`config.mk`:
```
export PLATFORM = ihp-sg13g2
export DESIGN_NAME = bus_master
export DESIGN_NICKNAME = d
export VERILOG_FILES = /design/src/rtl/bus_pkg.sv /design/src/rtl/bus_watchdog.sv /design/src/rtl/bus_master.sv
export SDC_FILE = /design/constraint.sdc
export NUM_CORES = 1
export LEC_CHECK = 0
export ABC_AREA = 1
export BUFFER_PORTS_ARGS = -buffer_cell sg13g2_buf_4
export CAP_MARGIN = 0
export CORE_ASPECT_RATIO = 0.6
export CORE_UTILIZATION = 52
export DETAILED_ROUTE_END_ITERATION = 8
export PLACE_DENSITY = 0.93
export SLEW_MARGIN = 5
export SYNTH_ARGS = -nofsm -noshare
export SYNTH_HDL_FRONTEND = slang
export SYNTH_SLANG_ARGS = --single-unit
```
`constraint.sdc`:
```
create_clock -name clk -period 1.9 [get_ports clk]
set_clock_uncertainty 0.15 [all_clocks]
set_input_delay 0 -clock clk [delete_from_list [all_inputs] [get_ports clk]]
set_output_delay 0 -clock clk [all_outputs]
set_load 0.005 [all_outputs]
```
`src/rtl/bus_pkg.sv`:
```
// Shared definitions for the 16-bit peripheral bus: master FSM states, bus widths
// and register offsets of known slaves.
package bus_pkg;

    localparam int BUS_DATA_W          = 16;
    localparam int BUS_ADDR_W          = 8;
    localparam int BUS_TIMEOUT_DEFAULT = 255;

    // Interrupt controller register map
    localparam logic [7:0] INTCTRL_CTRL = 8'h02;
    localparam logic [7:0] INTCTRL_EN   = 8'h06;
    localparam logic [7:0] INTCTRL_STAT = 8'h0A;

    typedef enum logic [1:0] {
        IDLE = 2'd0,
        ARM  = 2'd1,
        BUS  = 2'd2,
        RESP = 2'd3
    } bus_state_e;

endpackage

```
`src/rtl/bus_watchdog.sv`:
```
// Loadable up-counter with clear and enable; expire_o flags that the count has
// reached LIMIT-1. Used by bus_master to abort unacknowledged transactions.
module bus_watchdog
#(
    parameter int unsigned LIMIT = 255
) (
    input  logic        clk,
    input  logic        reset,
    input  logic        clear_i,
    input  logic        load_i,
    input  logic [15:0] load_val_i,
    input  logic        en_i,
    output logic        expire_o
);

    localparam logic [15:0] LAST = 16'(LIMIT - 1);

    logic [15:0] count_q;
    logic [15:0] count_d;

    always_comb begin
        count_d = count_q;
        if (clear_i) begin
            count_d = '0;
        end else if (load_i) begin
            count_d = load_val_i;
        end else if (en_i && (count_q != 16'hFFFF)) begin
            count_d = count_q + 16'd1;
        end
    end

    always_ff @(posedge clk or posedge reset) begin
        if (reset) begin
            count_q <= '0;
        end else begin
            count_q <= count_d;
        end
    end

    assign expire_o = (count_q == LAST);

endmodule

```
`src/rtl/bus_master.sv`:
```
// bus_master: single-transaction initiator for the 16-bit peripheral bus.
// Define BUS_MASTER_TIMEOUT_EN to add the ack watchdog and timeout error responses.
module bus_master
    import bus_pkg::*;
#(
    parameter int ADDR_W         = BUS_ADDR_W,
    parameter int TIMEOUT_CYCLES = BUS_TIMEOUT_DEFAULT
) (
    input  logic                  clk,
    input  logic                  reset,
    input  logic                  cmd_valid,
    output logic                  cmd_ready,
    input  logic                  cmd_rw,
    input  logic [ADDR_W-1:0]     cmd_addr,
    input  logic [BUS_DATA_W-1:0] cmd_wdata,
    input  logic                  cmd_uds,
    input  logic                  cmd_lds,
    output logic                  rsp_valid,
    output logic [BUS_DATA_W-1:0] rsp_rdata,
    output logic                  rsp_err,
    output logic [ADDR_W-1:0]     addr,
    output logic [BUS_DATA_W-1:0] data_write,
    input  logic [BUS_DATA_W-1:0] data_read,
    output logic                  uds,
    output logic                  lds,
    output logic                  rw,
    output logic                  as,
    input  logic                  ack
);

    if (TIMEOUT_CYCLES < 2 || TIMEOUT_CYCLES > 65535) begin : g_bad_timeout
        $error("bus_master: TIMEOUT_CYCLES must lie in 2..65535");
    end

    bus_state_e            state_q, state_d;
    logic [ADDR_W-1:0]     addr_q, addr_d;
    logic [BUS_DATA_W-1:0] data_write_q, data_write_d;
    logic [BUS_DATA_W-1:0] rsp_rdata_q, rsp_rdata_d;
    logic                  uds_q, uds_d;
    logic                  lds_q, lds_d;
    logic                  rw_q, rw_d;
    logic                  as_q, as_d;
    logic                  rsp_valid_q, rsp_valid_d;
    logic                  rsp_err_q, rsp_err_d;
    logic                  cmd_ready_q, cmd_ready_d;
    logic                  timeout_hit;

`ifdef BUS_MASTER_TIMEOUT_EN
    // Counter is held at zero in IDLE and counts every ARM and BUS cycle.
    bus_watchdog #(
        .LIMIT      (TIMEOUT_CYCLES)
    ) u_watchdog (
        .clk        (clk),
        .reset      (reset),
        .clear_i    (state_q == IDLE),
        .load_i     (1'b0),
        .load_val_i (16'd0),
        .en_i       ((state_q == ARM) || (state_q == BUS)),
        .expire_o   (timeout_hit)
    );
`else
    assign timeout_hit = 1'b0;
`endif

    always_comb begin
        state_d      = state_q;
        addr_d       = addr_q;
        data_write_d = data_write_q;
        rsp_rdata_d  = rsp_rdata_q;
        uds_d        = uds_q;
        lds_d        = lds_q;
        rw_d         = rw_q;
        as_d         = as_q;
        rsp_err_d    = rsp_err_q;

        case (state_q)
            IDLE: begin
                if (cmd_valid) begin
                    addr_d       = cmd_addr;
                    data_write_d = cmd_wdata;
                    rw_d         = cmd_rw;
                    uds_d        = cmd_uds;
                    lds_d        = cmd_lds;
                    as_d         = 1'b1;
                    state_d      = ARM;
                end
            end
            // ack may still be asserted from the previous address here, so it is not looked at.
            ARM: state_d = BUS;
            BUS: begin
                if (ack || timeout_hit) begin
                    rsp_err_d   = ~ack;
                    rsp_rdata_d = (ack && rw_q) ? data_read : '0;
                    as_d        = 1'b0;
                    uds_d       = 1'b0;
                    lds_d       = 1'b0;
                    rw_d        = 1'b1;
                    state_d     = RESP;
                end
            end
            RESP:    state_d = IDLE;
            default: state_d = IDLE;
        endcase

        cmd_ready_d = (state_d == IDLE);
        rsp_valid_d = (state_d == RESP);
    end

    always_ff @(posedge clk or posedge reset) begin
        if (reset) begin
            state_q      <= IDLE;
            addr_q       <= '0;
            data_write_q <= '0;
            rsp_rdata_q  <= '0;
            uds_q        <= 1'b0;
            lds_q        <= 1'b0;
            rw_q         <= 1'b1;
            as_q         <= 1'b0;
            rsp_valid_q  <= 1'b0;
            rsp_err_q    <= 1'b0;
            cmd_ready_q  <= 1'b1;
        end else begin
            state_q      <= state_d;
            addr_q       <= addr_d;
            data_write_q <= data_write_d;
            rsp_rdata_q  <= rsp_rdata_d;
            uds_q        <= uds_d;
            lds_q        <= lds_d;
            rw_q         <= rw_d;
            as_q         <= as_d;
            rsp_valid_q  <= rsp_valid_d;
            rsp_err_q    <= rsp_err_d;
            cmd_ready_q  <= cmd_ready_d;
        end
    end

    assign cmd_ready  = cmd_ready_q;
    assign rsp_valid  = rsp_valid_q;
    assign rsp_rdata  = rsp_rdata_q;
    assign rsp_err    = rsp_err_q;
    assign addr       = addr_q;
    assign data_write = data_write_q;
    assign uds        = uds_q;
    assign lds        = lds_q;
    assign rw         = rw_q;
    assign as         = as_q;

endmodule

```
=== Word level (Yosys, flattened, before mapping) ===
Cells that the tools add are included.

* Flip-flop bits (word level): 49
* Latch bits: 0
* RAM bits: 0
* Memory bits (read-only): 0
* Bits of input ports: 47
* Word-level logic and storage cells: 39
* Memories: 0

* Add/subtract/negate cells: 0
* Multiply operators: 0
* Divide/modulo/power cells: 0
* $lt $le $gt $ge: 0
* Eq/ne operators: 6
* Shift operators: 0
* Multiplexer cells: 14
* Bitwise gates (word level): 1
* Reduce and logical (&&, ||, !) cells: 7

{| class="wikitable"
|+ Operator list
! operator !! number
|-
| $mux 16 || 1
|-
| $pmux 1 s2 || 4
|-
| $pmux 2 s4 || 1
|-
| $eq 2x2->1 const B || 3
|-
| $mux 1 || 6
|-
| $logic_not 2->1 || 2
|-
| $mux 2 || 2
|-
| $ne 2x2->1 const B || 2
|-
| $reduce_and 2->1 || 2
|-
| $reduce_and 3->1 || 1
|-
| $eq 2x1->1 const B || 1
|-
| $reduce_bool 2->1 || 1
|-
| $logic_and 1x1->1 || 1
|-
| $not 1->1 || 1
|}

=== Depth between registers and ports, before layout ===
Gate-level depths: netlist of run 1.

* Word-level depth: 3
* Gate-level depth with buffers: 6
* Gate-level depth less buffers: 4

=== Worst setup path after synthesis of run 1 ===
OpenSTA, ideal clock, no wires.

* Path type: register -> register
* From: register state_q[0]
* To: register rsp_rdata_q[0] (netlist: rsp_rdata[0])
* Library setup time: 0.127 ns
* Arrival: 0.575 ns
* Data required time: 1.623 ns
* Path slack: 1.048 ns
* Stages on the path, launching flop included: 6
* Buffers on the path: 2
* Period minus slack after synthesis: 0.852 ns
* Cells stage by stage: dfrbpq_1 > inv_2 > nand3_1 > buf_4 > buf_8 > o21ai_1

* Longest elaborated chain between the ends: 2

{| class="wikitable"
|+ RTL lines
! item !! RTL line !! source
|-
| start, declared || bus_master.sv:35 || <nowiki>bus_state_e state_q, state_d;</nowiki>
|-
| start signal, assigned || bus_master.sv:123 || <nowiki>state_q <= state_d;</nowiki>
|-
| $eq 2x2->1 || bus_master.sv:76 || <nowiki>case (state_q)</nowiki>
|-
| $reduce_and 2->1 (no source line) || - ||
|-
| end signal, assigned || bus_master.sv:126 || <nowiki>rsp_rdata_q <= rsp_rdata_d;</nowiki>
|-
| end, declared || bus_master.sv:38 || <nowiki>logic [BUS_DATA_W-1:0] rsp_rdata_q, rsp_rdata_d;</nowiki>
|}

No other way between the ends.
A chain may end at the register's enable or synchronous reset.

=== Final worst setup path of run 1 ===
* From: register state_q[1]
* To: register uds_q (netlist: uds)

* Longest elaborated chain between the ends: 3

{| class="wikitable"
|+ RTL lines
! item !! RTL line !! source
|-
| $eq 2x2->1 or $logic_not 2->1 (tied branches) || bus_master.sv:76 ||
|-
| $ne 2x2->1 (no source line) or $reduce_bool 2->1 (tied branches) || - ||
|-
| $reduce_and 3->1 (no source line) || - ||
|-
| end signal, assigned || bus_master.sv:127 || <nowiki>uds_q <= uds_d;</nowiki>
|-
| end, declared || bus_master.sv:39 || <nowiki>logic uds_q, uds_d;</nowiki>
|}

Several ways; a longest one is shown, not always the timed one.

==> results of run 1 <==
==> flip-flops by register name, indices dropped and copies added (netlist names) <==
name and count:
addr 8, as 1, cmd_ready 1, data_write 16, lds 1, rsp_err 1
rsp_rdata 16, rsp_valid 1, rw 1, state_q 2, uds 1
==> worst max-delay path: stages (launching register included) <==
cell           delay, ns
dfrbpq_1            0.23
nor3_2              0.30
nand2_1             0.12
dlygate4sd3_1       0.42
nand2_1             0.04
dlygate4sd3_1       0.37
==> cell usage in the layout (no fill, tap or decap) <==
| cell type | Yosys | routed |
|---|---|---|
| buf_2 | 1 | 1 |
| buf_1 | 1 | 25 |
| o21ai_1 | 40 | 40 |
| nand2b_1 | 1 | 1 |
| buf_4 | 4 | 102 |
| a21o_1 | 1 | 1 |
| nor2b_1 | 1 | 1 |
| dlygate4sd3_1 | 0 | 55 |
| nor3_2 | 1 | 1 |
| nand2_1 | 65 | 65 |
| nand3_1 | 6 | 6 |
| inv_1 | 29 | 36 |
| inv_2 | 2 | 2 |
| dfrbpq_1 | 49 | 49 |
==> power by group <==
group / switching [W] / total [W] / internal, W
clock network: 0.000242 / 0.000428 / 0.000186
logic: 0.000598 / 0.00135 / 0.000755
registers: 0.000199 / 0.00222 / 0.00202
total: 0.00104 / 0.00400 / 0.00296
==> final cells by class <==
cell class,instances,area [sq um],share of cell area (%)
clock inverter,7,38.10,0.6230
clock buffer,9,130.6,2.136
multi-input combinational,115,936.2,15.31
timing repair buffer,174,2439,39.87
inverter,31,172.4,2.818
sequential,49,2400,39.25
==> stage by stage <==
step	util [%]	power, W	instance area [sq um]
2_1_floorplan	-	0.002629	3701
3_3_place_gp	76.96	0.003239	5049
3_5_place_dp	76.96	0.003296	5049
4_1_cts	93.22	0.003865	6116
5_1_grt	93.22	0.004171	6116
6_report	93.22	0.003997	6116
==> worst paths after layout <==
path	cells past startpoint	from	to	slack, ns
min in group asynchronous	3	reset	data_write[12]	0.31
worst max register to register	5	state_q[1]	uds	0.15
worst min register to register	2	data_write[15]	data_write[15]	0.16
max in group asynchronous	5	reset	rsp_rdata[1]	0.77
worst max-delay path	5	state_q[1]	uds	0.15
worst min-delay path	4	ack	rsp_rdata[15]	0.13
==> cell families after synthesis <==
family          Yosys count
simple gates             74
flops                    49
buf+inv                  42
compound gates           41
==> layer usage <==
metal	up-vias	share of wire, %	track usage, %
Metal1	1035	-	-
Metal2	1076	55	34.05
Metal3	123	37	15.27
Metal4	0	8.3	1.671
Metal5	-	0	0
==> metrics.txt, run 1 <==
run status completed; Mapped Cells 206; Die Y 100.4 um; CP required 1.87 ns; Fin Setup TNS 0 ns; XOR/XNOR Fraction of Synth Area 0%; cell taking the most area after synthesis dfrbpq_1; critical path type register to register; Syn Area/Cell 17.97 sq um; Num CTS Buffers 9; placed insts 314; final max-slew violation count 0; post-CTS setup buffer count 0; RSZ-0062 raised after global routing false; pre-CTS setup slack 0.6530 ns; die area 14440 sq um; core area 6561 sq um; Final Hold Viols 0; GP Congestion 0.5214; worst skew pair latency 0.24 ns; Avg WL per Cell 31.29 um; Metal3 wire length 4476 um; Final #Nets 427; clock root buffer buf_4; CP arrival 1.72 ns; post-synthesis simple-gate area fraction 15.15%; PortBufs 93; worst vdd ir 0.006492 V; global-route wire length before repair 18200 um; CTS Hold Bufs 55; initial antenna violation count 0; H-tree Lvls 3; vias in the first global route 2334; Final period util 92.14%; Seq/Total Area, Yosys 64.85%; pin count of the biggest net entering global routing 9; GR Overflow Total 0; Synth area leaders dfrbpq_1 (65%), nand2_1 (13%), o21ai_1 (9.8%); fmax 0.5712 GHz; Final Non-Filler Cells 385; most instantiated cells after synthesis nand2_1 (65), dfrbpq_1 (49), o21ai_1 (40), inv_1 (29), nand3_1 (6); multiplexer share of the synthesized area 0%; Critical Path End Type register; syn nets 253; # Taps 0; top-area cell type share of the netlist area 64.85%; P&R area growth vs syn 65.25%; Die X 143.9 um; Max Cap Violations 0; post_cts resized 0; Worst setup SP type register; Netlist cell types 14; CTS max path bufs 2; number of synthesized register bits 49; DP Wirelength 6902 um; io pins 94; row count 16; WL Metal2 6571 um; Worst Tran Pin Value 0.3423 ns; GRT Overall Usage 12.06%; main combinational cell family by area after synthesis simple AND/OR/NAND/NOR gates; Pwr Density 653.4 nW/um^2; worst setup margin 0.1494 ns; n_diodes 0; post-route ant nets 0; prevailing post-synth register cell dfrbpq_1; most frequent cell after synthesis nand2_1; Leak 106.5 nW; DRT Pass-1 Iters 4; CP Max Fanout 8; DRC Markers 0; fraction of layout instances using a drive strength above 1 27.53%; total number of vias 2234; CTS tree built; max_slew headroom 86.35%; Ys Warns 1; Reg clk slew, reported paths 0.06 ns; fill count 132; Compound-Gate Fraction of Synth Area 10.15%; DR WL Metal4 1000 um; Final setup viols 0; Mapped Area 3701 sq um; Initial Utilization 56.42%; clock sinks 49; worst-case hold slack 0.1282 ns; Hold Path Class input port to register; mean number of vias per cell 5.803; max-fanout violation count 0; post-layout minimum cycle time 1.751 ns; DRT iter0 DRCs 200; final wirelength 12050 um
(Power assumes the default switching activity.)
==> run 2, diff against run 1 <==
- MAX_ROUTING_LAYER: default -> Metal4
==> metrics.txt, run 2 (synthesis gave the netlist of run 1 again) <==
post-layout minimum cycle time 1.742 ns; worst vdd ir 0.006497 V; clock root buffer buf_4; commonest non-fill, non-tap cell in the layout buf_4; CP startpoint state_q[1]; Pwr Density 653.3 nW/um^2; Die Y 100.4 um; worst-case reg-to-reg path depth 6; critical path type register to register; # Taps 0; worst path bufs/invs 3; CP top delay family buffers and inverters; CTS tree built; CP endpoint lds; Fin Setup TNS 0 ns; total number of vias 2300; final wirelength 12070 um; initial antenna violation count 0; CP cell instances nor3_2, buf_2, buf_1, nand2_1, nand2_1, dlygate4sd3_1; DRC Markers 0; P&R area growth vs syn 65.25%; io pins 94; Final period util 91.68%; Reg clk slew, reported paths 0.05 ns; die area 14440 sq um; Avg WL per Cell 31.35 um; worst skew pair latency 0.24 ns; GP Congestion 0.6487; final max-slew violation count 0; GRT Overall Usage 16.86%; most frequent cells in the layout buf_4 (102), nand2_1 (65), dlygate4sd3_1 (55); CP required 1.88 ns; Num CTS Buffers 9; n_diodes 0; Hold Path Class input port to register; Post-Route Utilization 93.22%; max-fanout violation count 0; GR Overflow Total 0; Worst Tran Pin Value 0.3365 ns; CP arrival 1.72 ns; most repeated library cell on the critical path nand2_1; pre-CTS setup slack 0.6530 ns; PortBufs 93; max_slew headroom 86.58%; Slowest cell on crit path dlygate4sd3_1; pin count of the biggest net entering global routing 9; CP Max Fanout 8; Leak 106.5 nW; Max Cap Violations 0; H-tree Lvls 3; post-route ant nets 0; core area 6561 sq um; post_cts resized 0; Power, Total 0.003996 W; reg2reg start state_q[1]; Final Hold Viols 0; Final setup viols 0; fmax 0.5741 GHz; DRT Pass-1 Iters 4; Critical Path End Type register; Final #Nets 427; Die X 143.9 um; RSZ-0062 raised after global routing false; max incr delay on CP 0.37 ns; register-to-register setup slack 0.16 ns; worst setup margin 0.1581 ns; Worst setup SP type register; row count 16; fill count 132; DP Wirelength 6902 um; clock sinks 49; CTS max path bufs 2; fraction of layout instances using a drive strength above 1 27.53%; DRT iter0 DRCs 255; run status completed; Initial Utilization 56.42%; vias in the first global route 2349; reg-to-reg endpoint lds; mean number of vias per cell 5.974; global-route wire length before repair 18230 um; Worst path depth 6
run 2: worst min path at each step:
stage / from / endpoint / cells past startpoint
after CTS: ack / rsp_rdata[13] / 4
after global routing: ack / rsp_rdata[10] / 4
after floorplan: cmd_addr[0] / addr[0] / 2
final: ack / rsp_rdata[15] / 4
after detailed placement: cmd_wdata[7] / data_write[7] / 3
after global placement: cmd_wdata[10] / data_write[10] / 3
run 2: cell type report:
type                            count  area (sq um)  area share (%)
Inverter                           31         172.4           2.818
Timing Repair Buffer              174          2439           39.87
Clock buffer                        9         130.6           2.136
Multi-Input combinational cell    115         936.2           15.31
Clock inverter                      7         38.10          0.6230
Sequential cell                    49          2400           39.25
run 2: stage by stage:
stage / cell area (sq um) / hold slack (ns) / instances
5_1_grt: 6116 / 0.1338 / 385
6_report: 6116 / 0.1266 / 385
3_3_place_gp: 5049 / 0.01368 / 314
2_1_floorplan: 3701 / -0.05063 / 206
4_1_cts: 6116 / 0.04422 / 385
3_5_place_dp: 5049 / 0.01597 / 314
run 2: worst reg2reg max path, stage delays in order, from the launching register on:
cell and delay (ns):
dfrbpq_1 0.23, nor3_2 0.30, buf_2 0.21, buf_1 0.18
nand2_1 0.13, nand2_1 0.07, dlygate4sd3_1 0.37
run 2: timing repair:
item	in CTS	in global routing
hold endpoints to repair	49	0
hold buffers	55	0
setup buffers	0	0
run 2: power breakdown:
part	internal [W]	switching, W
sequential	0.00202	0.000199
clock	0.000186	0.000241
combinational	0.000755	0.000598
total	0.00296	0.00104
run 2: metal layers:
metal | up-vias | global-route usage [%] | wire, um
Metal1 | 1034 | - | -
Metal2 | 1107 | 34.38 | 6513
Metal3 | 159 | 15.14 | 4465
Metal4 | 0 | 1.637 | 1092
Metal5 | - | - | 0
==> run 3, diff against run 2 <==
- CORE_UTILIZATION: 52 -> 40
- PLACE_DENSITY: 0.93 -> 0.75
- RECOVER_POWER: default -> 25
==> metrics.txt, run 3 (synthesis gave the netlist of run 1 again) <==
run status completed; Pwr Density 614.3 nW/um^2; GRT Overall Usage 9.648%; Register Area 2400 sq um; max_slew headroom 88.72%; post-layout minimum cycle time 1.549 ns; final max-slew violation count 0; final wirelength 8625 um; Leak 231.1 nW; CP cell instances nor3_2, nand2_1, dlygate4sd3_1, nand2_1, dlygate4sd3_1; worst vdd ir 0.01229 V; register-to-register setup slack 0.35 ns; DP Wirelength 6385 um; Worst setup SP type register; most frequent cells in the layout buf_4 (70), nand2_1 (65), dlygate4sd3_1 (52); Min-Delay Startpoint rsp_err; clock root buffer buf_4; total number of vias 1868; mean number of vias per cell 4.929; max incr delay on CP 0.39 ns; n_diodes 0; core area 8894 sq um; Metal3 wire length 3760 um; Initial Utilization 41.62%; fmax 0.6455 GHz; P&R area growth vs syn 63.28%; Final period util 81.54%; reg-to-reg endpoint uds; Reg clk slew, reported paths 0.05 ns; Max Cap Violations 0; CP required 1.86 ns; DRC Markers 0; PortBufs 93; RSZ-0062 raised after global routing false; vias in the first global route 1991; Slowest cell on crit path dlygate4sd3_1; fraction of layout instances using a drive strength above 1 19.26%; area of the multi-input gates 936.2 sq um; WL Metal2 4794 um; Final Hold Viols 0; reg2reg start state_q[1]; die area 17430 sq um; commonest non-fill, non-tap cell in the layout buf_4; worst path bufs/invs 2; DRT iter0 DRCs 56; row count 19; Worst Tran Pin Value 0.2829 ns; Avg WL per Cell 22.76 um; Die X 159.2 um; max-fanout violation count 0; critical path type register to register; CP arrival 1.51 ns; GR Overflow Total 0; H-tree Lvls 3; Hold Path Class register to register; Die Y 109.5 um; initial antenna violation count 0; CTS max path bufs 2; DR WL Metal4 70 um; post-CTS setup buffer count 0; io pins 94; CTS tree built; worst-case hold slack 0.1355 ns; Num CTS Buffers 9; pin count of the biggest net entering global routing 9; Final #Nets 421; Hold Path Sink rsp_err; CP top delay family buffers and inverters; # Taps 0; Post-DP Area 5026 sq um; Power, Total 0.003713 W; global-route wire length before repair 13410 um; cell depth of the worst min-delay path 1; clock sinks 49; worst-case reg-to-reg path depth 5; Final setup viols 0; Fin Setup TNS 0 ns; post-route ant nets 0; Design Area, Final 6044 sq um; CP Max Fanout 7; worst skew pair latency 0.23 ns; fill count 417; GP Congestion 0.6606; DRT Pass-1 Iters 4; Critical Path End Type register
==> run 3: what timing repair did <==
item / CTS / global route
resized for setup: 0 / 0
hold buffers: 52 / 0
endpoints found under the hold margin: 52 / 0
==> run 3: through the flow <==
| step | cells | utilization [%] | worst slack [ns] |
|---|---|---|---|
| 6_report | 379 | 67.95 | 0.3508 |
| 5_1_grt | 379 | 67.95 | 0.2394 |
| 4_1_cts | 379 | 67.95 | 0.3515 |
| 3_5_place_dp | 311 | 56.51 | 0.6886 |
| 3_3_place_gp | 311 | 56.51 | 0.7365 |
| 2_1_floorplan | 206 | - | 0.6854 |
==> run 3: worst max-delay path by stage <==
stage / start / endpoint / slack [ns] / cells past startpoint
after floorplan: reset / addr[0] / 0.69 / 1
after global placement: state_q[1] / data_write[4] / 0.74 / 5
after detailed placement: state_q[0] / rsp_rdata[0] / 0.69 / 5
after CTS: state_q[1] / uds / 0.35 / 5
after global routing: state_q[1] / uds / 0.24 / 5
final: state_q[1] / uds / 0.35 / 5
==> run 3: final cells by class <==
cell class,instances,share of cell area (%)
sequential,49,39.72
timing repair buffer,168,39.15
clock inverter,7,0.6304
multi-input combinational,115,15.49
inverter,31,2.852
clock buffer,9,2.162
==> run 3: layer usage <==
layer   global-route usage [%]  share of wire [%]  up-vias
Metal5                       -                  0        -
Metal4                       0               0.81        0
Metal3                   10.80                 44       18
Metal1                       -                  -     1019
Metal2                   17.76                 56      831
==> run 3: power by group <==
group          internal (W)  switching [W]
clock              0.000185       0.000217
combinational      0.000677       0.000471
sequential          0.00202       0.000145
